===== src/rtl/clk_div_ctrl_if.sv =====
// Control/status bundle for the run-controlled clock divider.
// The master drives run control and ratio writes; the slave returns the divided outputs.
interface clk_div_ctrl_if #(
  parameter int W = 8
);
  logic         start;
  logic         stop;
  logic         cfg_we;
  logic [W-1:0] cfg_div;
  logic         f_out;
  logic         tick;
  logic         busy;
  logic         cfg_err;
  logic [W-1:0] cur_div;

  modport master (
    output start, stop, cfg_we, cfg_div,
    input  f_out, tick, busy, cfg_err, cur_div
  );

  modport slave (
    input  start, stop, cfg_we, cfg_div,
    output f_out, tick, busy, cfg_err, cur_div
  );
endinterface


===== src/rtl/clk_div_ctrl.sv =====
// Run-controlled divide-by-N clock generator with period-end strobe.
// Ratio changes are deferred to period boundaries so no period is ever truncated.
module clk_div_ctrl #(
  parameter int W           = 8,
  parameter int DEFAULT_DIV = 4
) (
  input logic          clk,
  input logic          nrst,
  clk_div_ctrl_if.slave bus
);

  if (DEFAULT_DIV < 2 ||
      longint'(DEFAULT_DIV) > ((64'd1 << W) - 64'd1))
  begin : g_bad_div
    $error("clk_div_ctrl: DEFAULT_DIV out of range");
  end

  typedef enum logic [1:0] {
    IDLE,
    RUN,
    STOPPING
  } state_t;

  localparam logic [W-1:0] ONE = W'(1);
  localparam logic [W-1:0] TWO = W'(2);

  state_t       state;
  logic [W-1:0] cnt;
  logic [W-1:0] cur_div;
  logic [W-1:0] pend_div;
  logic         pend_valid;
  logic         cfg_err;

  logic         busy;
  logic         wrap;
  logic         wr_ok;
  logic         go;
  logic [W-1:0] half;
  logic [W-1:0] last;

  assign busy  = (state != IDLE);
  assign half  = cur_div - (cur_div >> 1);
  assign last  = cur_div - ONE;
  assign wrap  = busy && (cnt == last);
  assign wr_ok = bus.cfg_we && (bus.cfg_div >= TWO);
  assign go    = bus.start && !bus.stop;

  assign bus.f_out   = busy && (cnt < half);
  assign bus.tick    = wrap;
  assign bus.busy    = busy;
  assign bus.cfg_err = cfg_err;
  assign bus.cur_div = cur_div;

  always_ff @(posedge clk or negedge nrst) begin
    if (!nrst) begin
      state      <= IDLE;
      cnt        <= '0;
      cur_div    <= W'(DEFAULT_DIV);
      pend_div   <= '0;
      pend_valid <= 1'b0;
      cfg_err    <= 1'b0;
    end else begin
      cfg_err <= bus.cfg_we && !wr_ok;

      unique case (state)
        IDLE: begin
          if (go) state <= RUN;
        end
        RUN: begin
          if (bus.stop) state <= STOPPING;
        end
        STOPPING: begin
          if (go)        state <= RUN;
          else if (wrap) state <= IDLE;
        end
        default: state <= IDLE;
      endcase

      cnt <= (!busy || wrap) ? '0 : cnt + ONE;

      // A write landing on the wrap edge takes effect at that wrap.
      if (wrap) begin
        if (wr_ok)           cur_div <= bus.cfg_div;
        else if (pend_valid) cur_div <= pend_div;
        pend_valid <= 1'b0;
      end else begin
        if (!busy && pend_valid) begin
          cur_div    <= pend_div;
          pend_valid <= 1'b0;
        end
        if (wr_ok) begin
          pend_div   <= bus.cfg_div;
          pend_valid <= 1'b1;
        end
      end
    end
  end

endmodule


===== src/flat_wrapper.sv =====
// flat-port wrapper written by rule: the top's interface ports become plain ports
module clk_div_ctrl_flat 
#(
  parameter int W           = 8,
  parameter int DEFAULT_DIV = 4
)
  (clk, nrst, bus_start, bus_stop, bus_cfg_we, bus_cfg_div, bus_f_out, bus_tick, bus_busy, bus_cfg_err, bus_cur_div);
  clk_div_ctrl_if #(.W(W)) bus_i ();
  input logic clk;
  input logic nrst;
  input wire logic [$bits(bus_i.start)-1:0] bus_start;
  input wire logic [$bits(bus_i.stop)-1:0] bus_stop;
  input wire logic [$bits(bus_i.cfg_we)-1:0] bus_cfg_we;
  input wire logic [$bits(bus_i.cfg_div)-1:0] bus_cfg_div;
  output wire logic [$bits(bus_i.f_out)-1:0] bus_f_out;
  output wire logic [$bits(bus_i.tick)-1:0] bus_tick;
  output wire logic [$bits(bus_i.busy)-1:0] bus_busy;
  output wire logic [$bits(bus_i.cfg_err)-1:0] bus_cfg_err;
  output wire logic [$bits(bus_i.cur_div)-1:0] bus_cur_div;
  assign bus_i.start = bus_start;
  assign bus_i.stop = bus_stop;
  assign bus_i.cfg_we = bus_cfg_we;
  assign bus_i.cfg_div = bus_cfg_div;
  assign bus_f_out = bus_i.f_out;
  assign bus_tick = bus_i.tick;
  assign bus_busy = bus_i.busy;
  assign bus_cfg_err = bus_i.cfg_err;
  assign bus_cur_div = bus_i.cur_div;
  clk_div_ctrl #(.W(W), .DEFAULT_DIV(DEFAULT_DIV)) u_core (.clk(clk), .nrst(nrst), .bus(bus_i));
endmodule

===== config.mk =====
export PLATFORM = ihp-sg13g2
export DESIGN_NAME = clk_div_ctrl_flat
export DESIGN_NICKNAME = d
export VERILOG_FILES = /design/src/rtl/clk_div_ctrl_if.sv /design/src/rtl/clk_div_ctrl.sv /design/src/flat_wrapper.sv
export SDC_FILE = /design/constraint.sdc
export NUM_CORES = 1
export LEC_CHECK = 0
export BUFFER_PORTS_ARGS = -buffer_cell sg13g2_buf_2
export CAP_MARGIN = 20
export CORE_ASPECT_RATIO = 1.2
export CORE_MARGIN = 20
export CORE_UTILIZATION = 40
export DETAILED_ROUTE_END_ITERATION = 7
export HOLD_SLACK_MARGIN = 0.08
export PLACE_DENSITY = 0.61
export SYNTH_ARGS = -nofsm -noshare
export SYNTH_HDL_FRONTEND = slang
export SYNTH_SLANG_ARGS = --single-unit

===== constraint.sdc =====
create_clock -name clk -period 3.5 [get_ports clk]
set_input_delay 0.35 -clock clk [delete_from_list [all_inputs] [get_ports clk]]
set_output_delay 0.35 -clock clk [all_outputs]
set_load 0.05 [all_outputs]

==> impl_results.md, run 1 <==
- Filler Cells Inserted: 484
- Top cell type's share of synthesized area: 0.4221
- Library cell with the highest instance count after synthesis: sg13g2_dfrbpq_1
- Via-per-instance ratio: 5.880
- Max-fanout violation count: 0
- Count of final max-slew check failures: 0
- End of the worst register-to-register path: u_core.bus.cur_div[5]
- Max-cap violation count: 0
- Largest cells by area after synthesis: sg13g2_dfrbpq_1 (42%), sg13g2_mux2_1 (14%), sg13g2_xnor2_1 (6.7%), sg13g2_nor2_1 (4.2%), sg13g2_o21ai_1 (3.6%)
- Final Hold Vio Count: 0
- Remaining Overflow, GRT: 0
- Unrepaired setup endpoints after global routing: false
- Number of nets at the end of the flow: 231
- Lkg Pwr: 284.1 nW
- Rows: 25
- Mapped Nets: 200
- Routed length per placed instance: 24.86 um
- # clock sinks: 28
- Initial core utilization: 0.4189
- Clock tree from TritonCTS: done
- Library cells used by synthesis: 32
- Endpoint kind of the worst setup timing path: output port
- WL Metal2: 3227 um
- Final worst-path cycle share: 0.6224
- Final design instance area without fill: 3420 um2
- Critical setup path kind: reg2out
- Detailed Route Iter0 Violations: 42
- Hpwl dp: 4228 um
- Global-route wire length before repair: 8553 um
- Number of warnings printed during yosys synthesis: 1
- Die area: 16960 um2
- Worst slew pin tran: 0.5902 ns
- Type of the worst min-delay path: in2reg
- Number of I/O pins: 25
- End point of the most critical hold path: u_core.state[0]
- Summed instance area of the synthesized netlist: 3250 um2
- Slew margin rel.: 0.7646
- Length in cells of the worst reg-to-reg path: 7
- Via total after detailed routing: 1270
- Max IR drop VDD: 1.837 mV
- Pin count of the biggest net entering global routing: 9
- Fraction of final layout cells with drive strength greater than 1: 0.1620
- Highest achievable clock rate: 459.0 MHz
- Dominant synthesized flop cell: sg13g2_dfrbpq_1
- Worst Path Max Fanout: 6
- Layout Skew: 0.003934 ns
- Clock buffer depth: 2
- Flip-flop and latch count after synthesis: 28
- Power per cell area: 305.5 nW/um2
- Number of global-route vias before repair: 1369
- Routed Wire Length: 5369 um
- Vertical die dimension: 138.7 um
- Area of the core: 7757 um2
- Hold bufs inserted after CTS: 0
- Post-CTS Resized: 0
- Number of post-CTS setup repair buffers: 0
- Setup slack of the worst register-to-register path: 1.63 ns
- Initial antenna violation count: 0
- Worst Setup Start Kind: flip-flop
- Number of buffers added on ports: 24
- Total routing resource utilization after global routing: 0.04578
- Cell count after synthesis: 187
- Share of the core filled with cells: 0.4409
- Run status: complete, no violations
- Setup-failing EPs final: 0
- Uppermost signal routing layer after detailed routing: Metal4
- Ranking of synthesized cells by instance count: sg13g2_dfrbpq_1 (28), sg13g2_mux2_1 (25), sg13g2_nor2_1 (19)
- Mean instance size in the synthesized netlist: 17.38 um2
- Reg2Reg Launch Point: u_core.bus.cur_div[7]
- Root buffer selected by CTS: sg13g2_buf_4
- Hold_sp: bus_stop
- Metal3 wirelength from detailed routing: 2123 um
- Count of cells along the worst hold path: 2
- Antenna-violating nets left: 0
- Metal4 wirelength from detailed routing: 18 um
- ANT cells: 0
- CTS Buf Count: 5
- Crit path time final: 2.178 ns
- Cell taking the most area after synthesis: sg13g2_dfrbpq_1
- RD Place Congestion: 0.4988
- Router iterations before antenna repair: 4
- Total negative setup slack: 0 ns
- Die width: 122.3 um
- Placed instance area: 3348 um2
- Clock slew at the register clock pins of the worst setup and hold paths: 0.05 ns
- Tapcell count: 0
- PnR Total Power: 0.001045 W
- Worst-case hold slack: 0.2637 ns
- Arrival time worst endpoint: 1.83 ns
- Sequential area share after synthesis: 0.4221
- H-tree level count: 2
- Number of remaining DRC errors: 0
- Worst skew pair latency: 0.20 ns
- P&R area growth vs syn: 5.248%
- CP required: 3.15 ns
[metal layers]
layer   vias up  track usage
Metal5        -            0
Metal4        0            0
Metal3        4      0.06696
Metal2      548       0.1212
Metal1      718            -
[cells by family (layout without fill, tap and decap cells)]
family	Yosys count	in the layout	share of synthesized area
muxes	26	26	0.1457
xor gates and xnor gates	19	19	0.08487
and+or+nand+nor	62	62	0.1770
buffers and inverters	24	53	0.08208
AOI/OAI and AO/OA	28	28	0.08820
DFF	28	28	0.4221
[report_power, final]
| group | internal (W) | switching, W |
|---|---|---|
| registers | 0.000505 | 0.0000504 |
| logic | 0.000165 | 0.000207 |
| clock network | 0.0000528 | 0.0000640 |
[cell type report]
| type | count | area (um2) | area share |
|---|---|---|---|
| multi-input combinational | 135 | 1611 | 0.4711 |
| sequential | 28 | 1372 | 0.4011 |
| clock buffer | 5 | 72.58 | 0.02122 |
| timing repair buffer | 33 | 283.0 | 0.08276 |
| inverter | 15 | 81.65 | 0.02387 |
[cells in the final DEF, fill, tap and decap left out]
cell type and n:
sg13g2_dfrbpq_1 28, sg13g2_mux2_1 25, sg13g2_buf_2 24, sg13g2_nor2_1 19
sg13g2_inv_1 15, sg13g2_xnor2_1 15, sg13g2_o21ai_1 13, sg13g2_nand2b_1 11
sg13g2_buf_1 9, sg13g2_nand3_1 7, sg13g2_a21oi_1 6, sg13g2_a21o_1 5
sg13g2_nand2_1 5, sg13g2_buf_4 5, sg13g2_xor2_1 4, sg13g2_or2_2 2
sg13g2_or4_1 2, sg13g2_nand4_1 2, sg13g2_nor3_1 2, sg13g2_and3_1 2
sg13g2_a221oi_1 2, sg13g2_nand3b_1 2, sg13g2_and2_1 2, sg13g2_a22oi_1 2
sg13g2_nor4_1 2, sg13g2_mux2_2 1, sg13g2_or3_2 1, sg13g2_nor4_2 1
sg13g2_or2_1 1, sg13g2_nor2_2 1
[registers in the layout (all words and copies together), names as in the netlist]
name,flops
u_core.bus.cur_div,8
u_core.cnt,8
u_core.pend_valid,1
u_core.state,2
u_core.pend_div,8
u_core.bus.cfg_err,1
[worst max path at each step]
stage	cells after the start	to	startpoint
floorplan	9	bus_f_out	u_core.bus.cur_div[0]
global placement	9	bus_f_out	u_core.bus.cur_div[2]
detailed placement	9	bus_f_out	u_core.bus.cur_div[2]
CTS	9	bus_f_out	u_core.bus.cur_div[2]
global route	9	bus_f_out	u_core.bus.cur_div[2]
finish	9	bus_f_out	u_core.bus.cur_div[2]
[through the flow]
stage                     setup WS (ns)  cells
after floorplan                   1.485    187
after global placement            1.531    211
after detailed placement          1.544    211
after CTS                         1.303    216
after global routing              1.124    216
final                             1.322    216
[worst max-delay path: stages (launching register included)]
cell and delay (ns):
sg13g2_dfrbpq_1 0.22, sg13g2_buf_1 0.14, sg13g2_nand3b_1 0.26, sg13g2_nor3_1 0.29
sg13g2_xor2_1 0.12, sg13g2_a22oi_1 0.15, sg13g2_nand3_1 0.10, sg13g2_o21ai_1 0.11
sg13g2_o21ai_1 0.08, sg13g2_buf_2 0.14
(Power assumes the default switching activity.)
==> inputs of run 2 (changes only) <==
- PLACE_DENSITY: 0.61 -> 0.63
- clock period: 3.5 -> 1.88 ns (I/O delays scaled with it)
==> impl_results.md, run 2 (synthesis gave the netlist of run 1 again) <==
- Number of nets at the end of the flow: 236
- Number of buffers added on ports: 24
- Worst-case hold slack: 0.1022 ns
- Die area: 16960 um2
- Routed Wire Length: 5501 um
- Endpoint kind of the worst setup timing path: output port
- Clock tree from TritonCTS: done
- Global-route wire length before repair: 8388 um
- P&R area growth vs syn: 7.538%
- Clock slew at the register clock pins of the worst setup and hold paths: 0.05 ns
- Metal4 wirelength from detailed routing: 131 um
- Metal3 wirelength from detailed routing: 2240 um
- Hold_sp: bus_stop
- RD Place Congestion: 0.4830
- Max-fanout violation count: 0
- Reg2Reg Launch Point: u_core.bus.cur_div[2]
- Power per cell area: 570.4 nW/um2
- Filler-free cell count of the finished design: 223
- Placed instance area: 3387 um2
- # clock sinks: 28
- Tapcell count: 0
- Uppermost signal routing layer after detailed routing: Metal4
- Number of buffers and inverters on the critical path: 2
- Root buffer selected by CTS: sg13g2_buf_4
- Via-per-instance ratio: 6.126
- Delay-heaviest family, CP: simple AND/OR/NAND/NOR gates
- Hpwl dp: 4278 um
- Arrival time worst endpoint: 1.58 ns
- Worst skew pair latency: 0.20 ns
- Slew margin rel.: 0.8870
- Startpoint of the most critical setup path: u_core.bus.cur_div[2]
- Type of the worst min-delay path: in2reg
- Cell at the slowest stage of the critical path: sg13g2_nand3b_1
- Worst Path Max Fanout: 5
- Layout Skew: 0.001533 ns
- Cell mode on critical path: sg13g2_o21ai_1
- PnR Total Power: 0.001993 W
- Max stage delay on crit path: 0.27 ns
- Number of remaining DRC errors: 0
- Rows: 25
- Most frequent cells in the layout: sg13g2_buf_2 (26), sg13g2_mux2_1 (25), sg13g2_dfrbpq_1 (23)
- Antenna-violating nets left: 0
- Router iterations before antenna repair: 4
- Total routing resource utilization after global routing: 0.04475
- Initial core utilization: 0.4189
- Die width: 122.3 um
- Most common cell after layout, fill and taps aside: sg13g2_buf_2
- Detailed Route Iter0 Violations: 69
- Max IR drop VDD: 4.397 mV
- Remaining Overflow, GRT: 0
- Largest regs: u_core.bus.cur_div x8, u_core.cnt x8, u_core.pend_div x8
- H-tree level count: 2
- Number of I/O pins: 25
- Fraction of final layout cells with drive strength greater than 1: 0.1973
- Worst slew pin tran: 0.2833 ns
- Pin count of the biggest net entering global routing: 9
- Worst Setup Start Kind: flip-flop
- Initial antenna violation count: 0
- Area of the core: 7757 um2
- Final Hold Vio Count: 0
- Setup slack of the worst register-to-register path: 0.15 ns
- Placed insts: 215
- Lkg Pwr: 281.9 nW
- Filler Cells Inserted: 473
- Count of final max-slew check failures: 0
- CP required: 1.69 ns
- Crit path time final: 1.770 ns
- Via total after detailed routing: 1366
- WL Metal2: 3129 um
- Vertical die dimension: 138.7 um
- Routed length per placed instance: 24.67 um
- Critical setup path kind: reg2out
- Clock buffer depth: 2
- Final design instance area without fill: 3495 um2
- Setup-failing EPs final: 0
- Final worst-path cycle share: 0.9416
- Highest achievable clock rate: 564.9 MHz
- Hold bufs inserted after CTS: 0
- CTS Buf Count: 5
- Max-cap violation count: 0
- Number of global-route vias before repair: 1332
- CP Cell Sequence: nand3b_1 > buf_1 > nor2_1 > xnor2_1 > a22oi_1 > nand3_1 > o21ai_1 > o21ai_1 > buf_2
- ANT cells: 0
- Run status: complete, no violations
[run 2: cell type report]
type                       count  area (um2)  area share
clock buffer                   7       87.09     0.02492
inverter                      15       81.65     0.02336
multi-input combinational    135        1622      0.4642
sequential                    28        1381      0.3951
timing repair buffer          38       323.0     0.09242
[run 2: worst paths after layout]
kind	end	cells after the start
max in group asynchronous	u_core.bus.cur_div[7]	2
worst min-delay path	u_core.state[0]	2
worst max register to register	u_core.bus.cur_div[6]	9
worst max-delay path	bus_f_out	9
worst min register to register	u_core.state[1]	2
min in group asynchronous	u_core.bus.cur_div[0]	1
[run 2: stage by stage]
stage	setup TNS [ns]	utilization	setup WS, ns
finish	0	0.4505	0.1097
CTS	0	0.4480	0.03919
floorplan	-0.1301	-	-0.01629
global placement	0	0.4367	0.2021
detailed placement	0	0.4367	0.1817
global route	-0.02386	0.4505	-0.02386
[run 2: timing repair]
| item | 4_1_cts | 5_1_grt |
|---|---|---|
| setup endpoints to repair | 0 | 1 |
| setup buffers | 0 | 1 |
| resized for setup | 0 | 3 |
[run 2: report_power, final]
group,internal (W),switching [W]
Combinational,0.000316,0.000394
Clock,0.000111,0.000129
Sequential,0.000948,0.0000955
Total,0.00137,0.000618
[run 2: routing by layer]
| metal | track usage | vias to the layer above |
|---|---|---|
| Metal3 | 0.06718 | 37 |
| Metal1 | - | 729 |
| Metal2 | 0.1163 | 600 |
| Metal4 | 0 | 0 |
| Metal5 | 0 | - |
==> inputs of run 3 (changes only) <==
- ABC_CLOCK_PERIOD_IN_PS: default -> 1880
- RECOVER_POWER: default -> 100
==> impl_results.md, run 3 (synthesis gave the netlist of run 1 again) <==
- Reg2Reg Launch Point: u_core.bus.cur_div[2]
- Fraction of final layout cells with drive strength greater than 1: 0.1435
- Clock tree from TritonCTS: done
- PnR Total Power: 0.001973 W
- Pin count of the biggest net entering global routing: 9
- Most common cell after layout, fill and taps aside: sg13g2_buf_1
- End of the worst register-to-register path: u_core.bus.cur_div[6]
- Global-route wire length before repair: 8388 um
- Global routing usage on Metal4: 0
- Type of the worst min-delay path: in2reg
- Via-per-instance ratio: 6.103
- Hold bufs inserted after CTS: 0
- Most frequent cells in the layout: sg13g2_buf_1 (26), sg13g2_mux2_1 (25), sg13g2_dfrbpq_1 (23)
- Placed insts: 215
- Slew margin rel.: 0.8987
- Total routing resource utilization after global routing: 0.04475
- Run status: complete, no violations
- Filler-free cell count of the finished design: 223
- Metal3 track utilization from global routing: 0.06718
- CP required: 1.69 ns
- Arrival time worst endpoint: 1.56 ns
- Hpwl dp: 4278 um
- RD Place Congestion: 0.4830
- ANT cells: 0
- Area of the core: 7757 um2
- Antenna-violating nets left: 0
- Global routing Metal2 resource utilization: 0.1163
- Endpoint kind of the worst setup timing path: output port
- Root buffer selected by CTS: sg13g2_buf_4
- Length in cells of the worst reg-to-reg path: 9
- Max IR drop VDD: 4.385 mV
- Lkg Pwr: 282.2 nW
- # clock sinks: 28
- Largest regs: u_core.bus.cur_div x8, u_core.cnt x8, u_core.pend_div x8
- Vertical die dimension: 138.7 um
- Worst slew pin tran: 0.2541 ns
- Startpoint of the most critical setup path: u_core.bus.cur_div[2]
- Number of I/O pins: 25
- Critical setup path kind: reg2out
- Remaining Overflow, GRT: 0
- Layout Skew: 0.0009430 ns
- P&R area growth vs syn: 6.868%
- Setup-failing EPs final: 0
- Crit path time final: 1.751 ns
- Max-cap violation count: 0
- Initial antenna violation count: 0
- Endpoint of the most critical setup path: bus_f_out
- Worst Path Max Fanout: 5
- Number of buffers added on ports: 24
- Max-fanout violation count: 0
- Layer carrying the most global-route usage: Metal2
- Final Hold Vio Count: 0
- Routed length per placed instance: 24.39 um
- CTS Buf Count: 5
- Number of global-route vias before repair: 1332
- Worst skew pair latency: 0.20 ns
- Detailed Route Iter0 Violations: 70
- Highest achievable clock rate: 571.2 MHz
- Number of nets at the end of the flow: 236
- Clock buffer depth: 2
- Placed instance area: 3387 um2
- Worst Setup Start Kind: flip-flop
- Router iterations before antenna repair: 4
- Via total after detailed routing: 1361
- Setup slack of the worst register-to-register path: 0.14 ns
- H-tree level count: 2
- Initial core utilization: 0.4189
- Power per cell area: 568.2 nW/um2
- Die area: 16960 um2
- Routed Wire Length: 5438 um
- Rows: 25
- Number of remaining DRC errors: 0
- Count of final max-slew check failures: 0
- Die width: 122.3 um
- Tapcell count: 0
- Final worst-path cycle share: 0.9312
- Final design instance area without fill: 3473 um2
- Clock slew at the register clock pins of the worst setup and hold paths: 0.05 ns
## run 3: cell count changes in the layout (fill, tap and decap cells not counted)
cell | before | now
sg13g2_buf_1 | 14 | 26
sg13g2_buf_2 | 26 | 14
## run 3: report_power, final
group	switching [W]	internal, W
clock	0.000128	0.000111
combinational	0.000392	0.000300
sequential	0.0000944	0.000948
total	0.000614	0.00136
## run 3: critical path: stages, from the launching register on
cell,delay [ns]
sg13g2_dfrbpq_1,0.23
sg13g2_nand3b_1,0.26
sg13g2_buf_1,0.13
sg13g2_nor2_1,0.11
sg13g2_xnor2_1,0.09
sg13g2_a22oi_1,0.11
sg13g2_nand3_1,0.09
sg13g2_o21ai_1,0.11
sg13g2_o21ai_1,0.09
sg13g2_buf_2,0.15
## run 3: metrics by stage
stage | hold WS (ns) | setup TNS, ns | utilization | setup WS [ns]
finish | 0.1021 | 0 | 0.4477 | 0.1294
global route | 0.09535 | -0.02373 | 0.4477 | -0.02373
CTS | 0.09737 | 0 | 0.4480 | 0.03919
detailed placement | 0.3038 | 0 | 0.4367 | 0.1817
global placement | 0.2971 | 0 | 0.4367 | 0.2021
floorplan | 0.2407 | -0.1301 | - | -0.01629
## run 3: what timing repair did
action                     in CTS  in global routing
setup endpoints to repair       0                  1
gates resized for setup         0                  3
setup buffers                   0                  1
## run 3: metal layers
layer | vias up | share of wire | wire, um
Metal5 | - | 0 | 0
Metal1 | 729 | - | -
Metal4 | 0 | 0.036 | 195
Metal2 | 602 | 0.55 | 2974
Metal3 | 30 | 0.42 | 2268
## run 3: worst min-delay path by stage
stage / endpoint / from / cells after the start / slack (ns)
final: u_core.state[0] / bus_stop / 2 / 0.10
after global routing: u_core.state[0] / bus_stop / 2 / 0.1
after CTS: u_core.state[0] / bus_stop / 2 / 0.1
after detailed placement: u_core.pend_valid / u_core.pend_valid / 1 / 0.30
after global placement: u_core.state[1] / u_core.state[1] / 2 / 0.30
after floorplan: u_core.state[0] / bus_stop / 1 / 0.24
## run 3: layout make-up
class	count	area, um2
Clock buffer	7	87.09
Fill cell	476	4284
Inverter	15	81.65
Multi-Input combinational cell	135	1622
Sequential cell	28	1381
Timing Repair Buffer	38	301.2
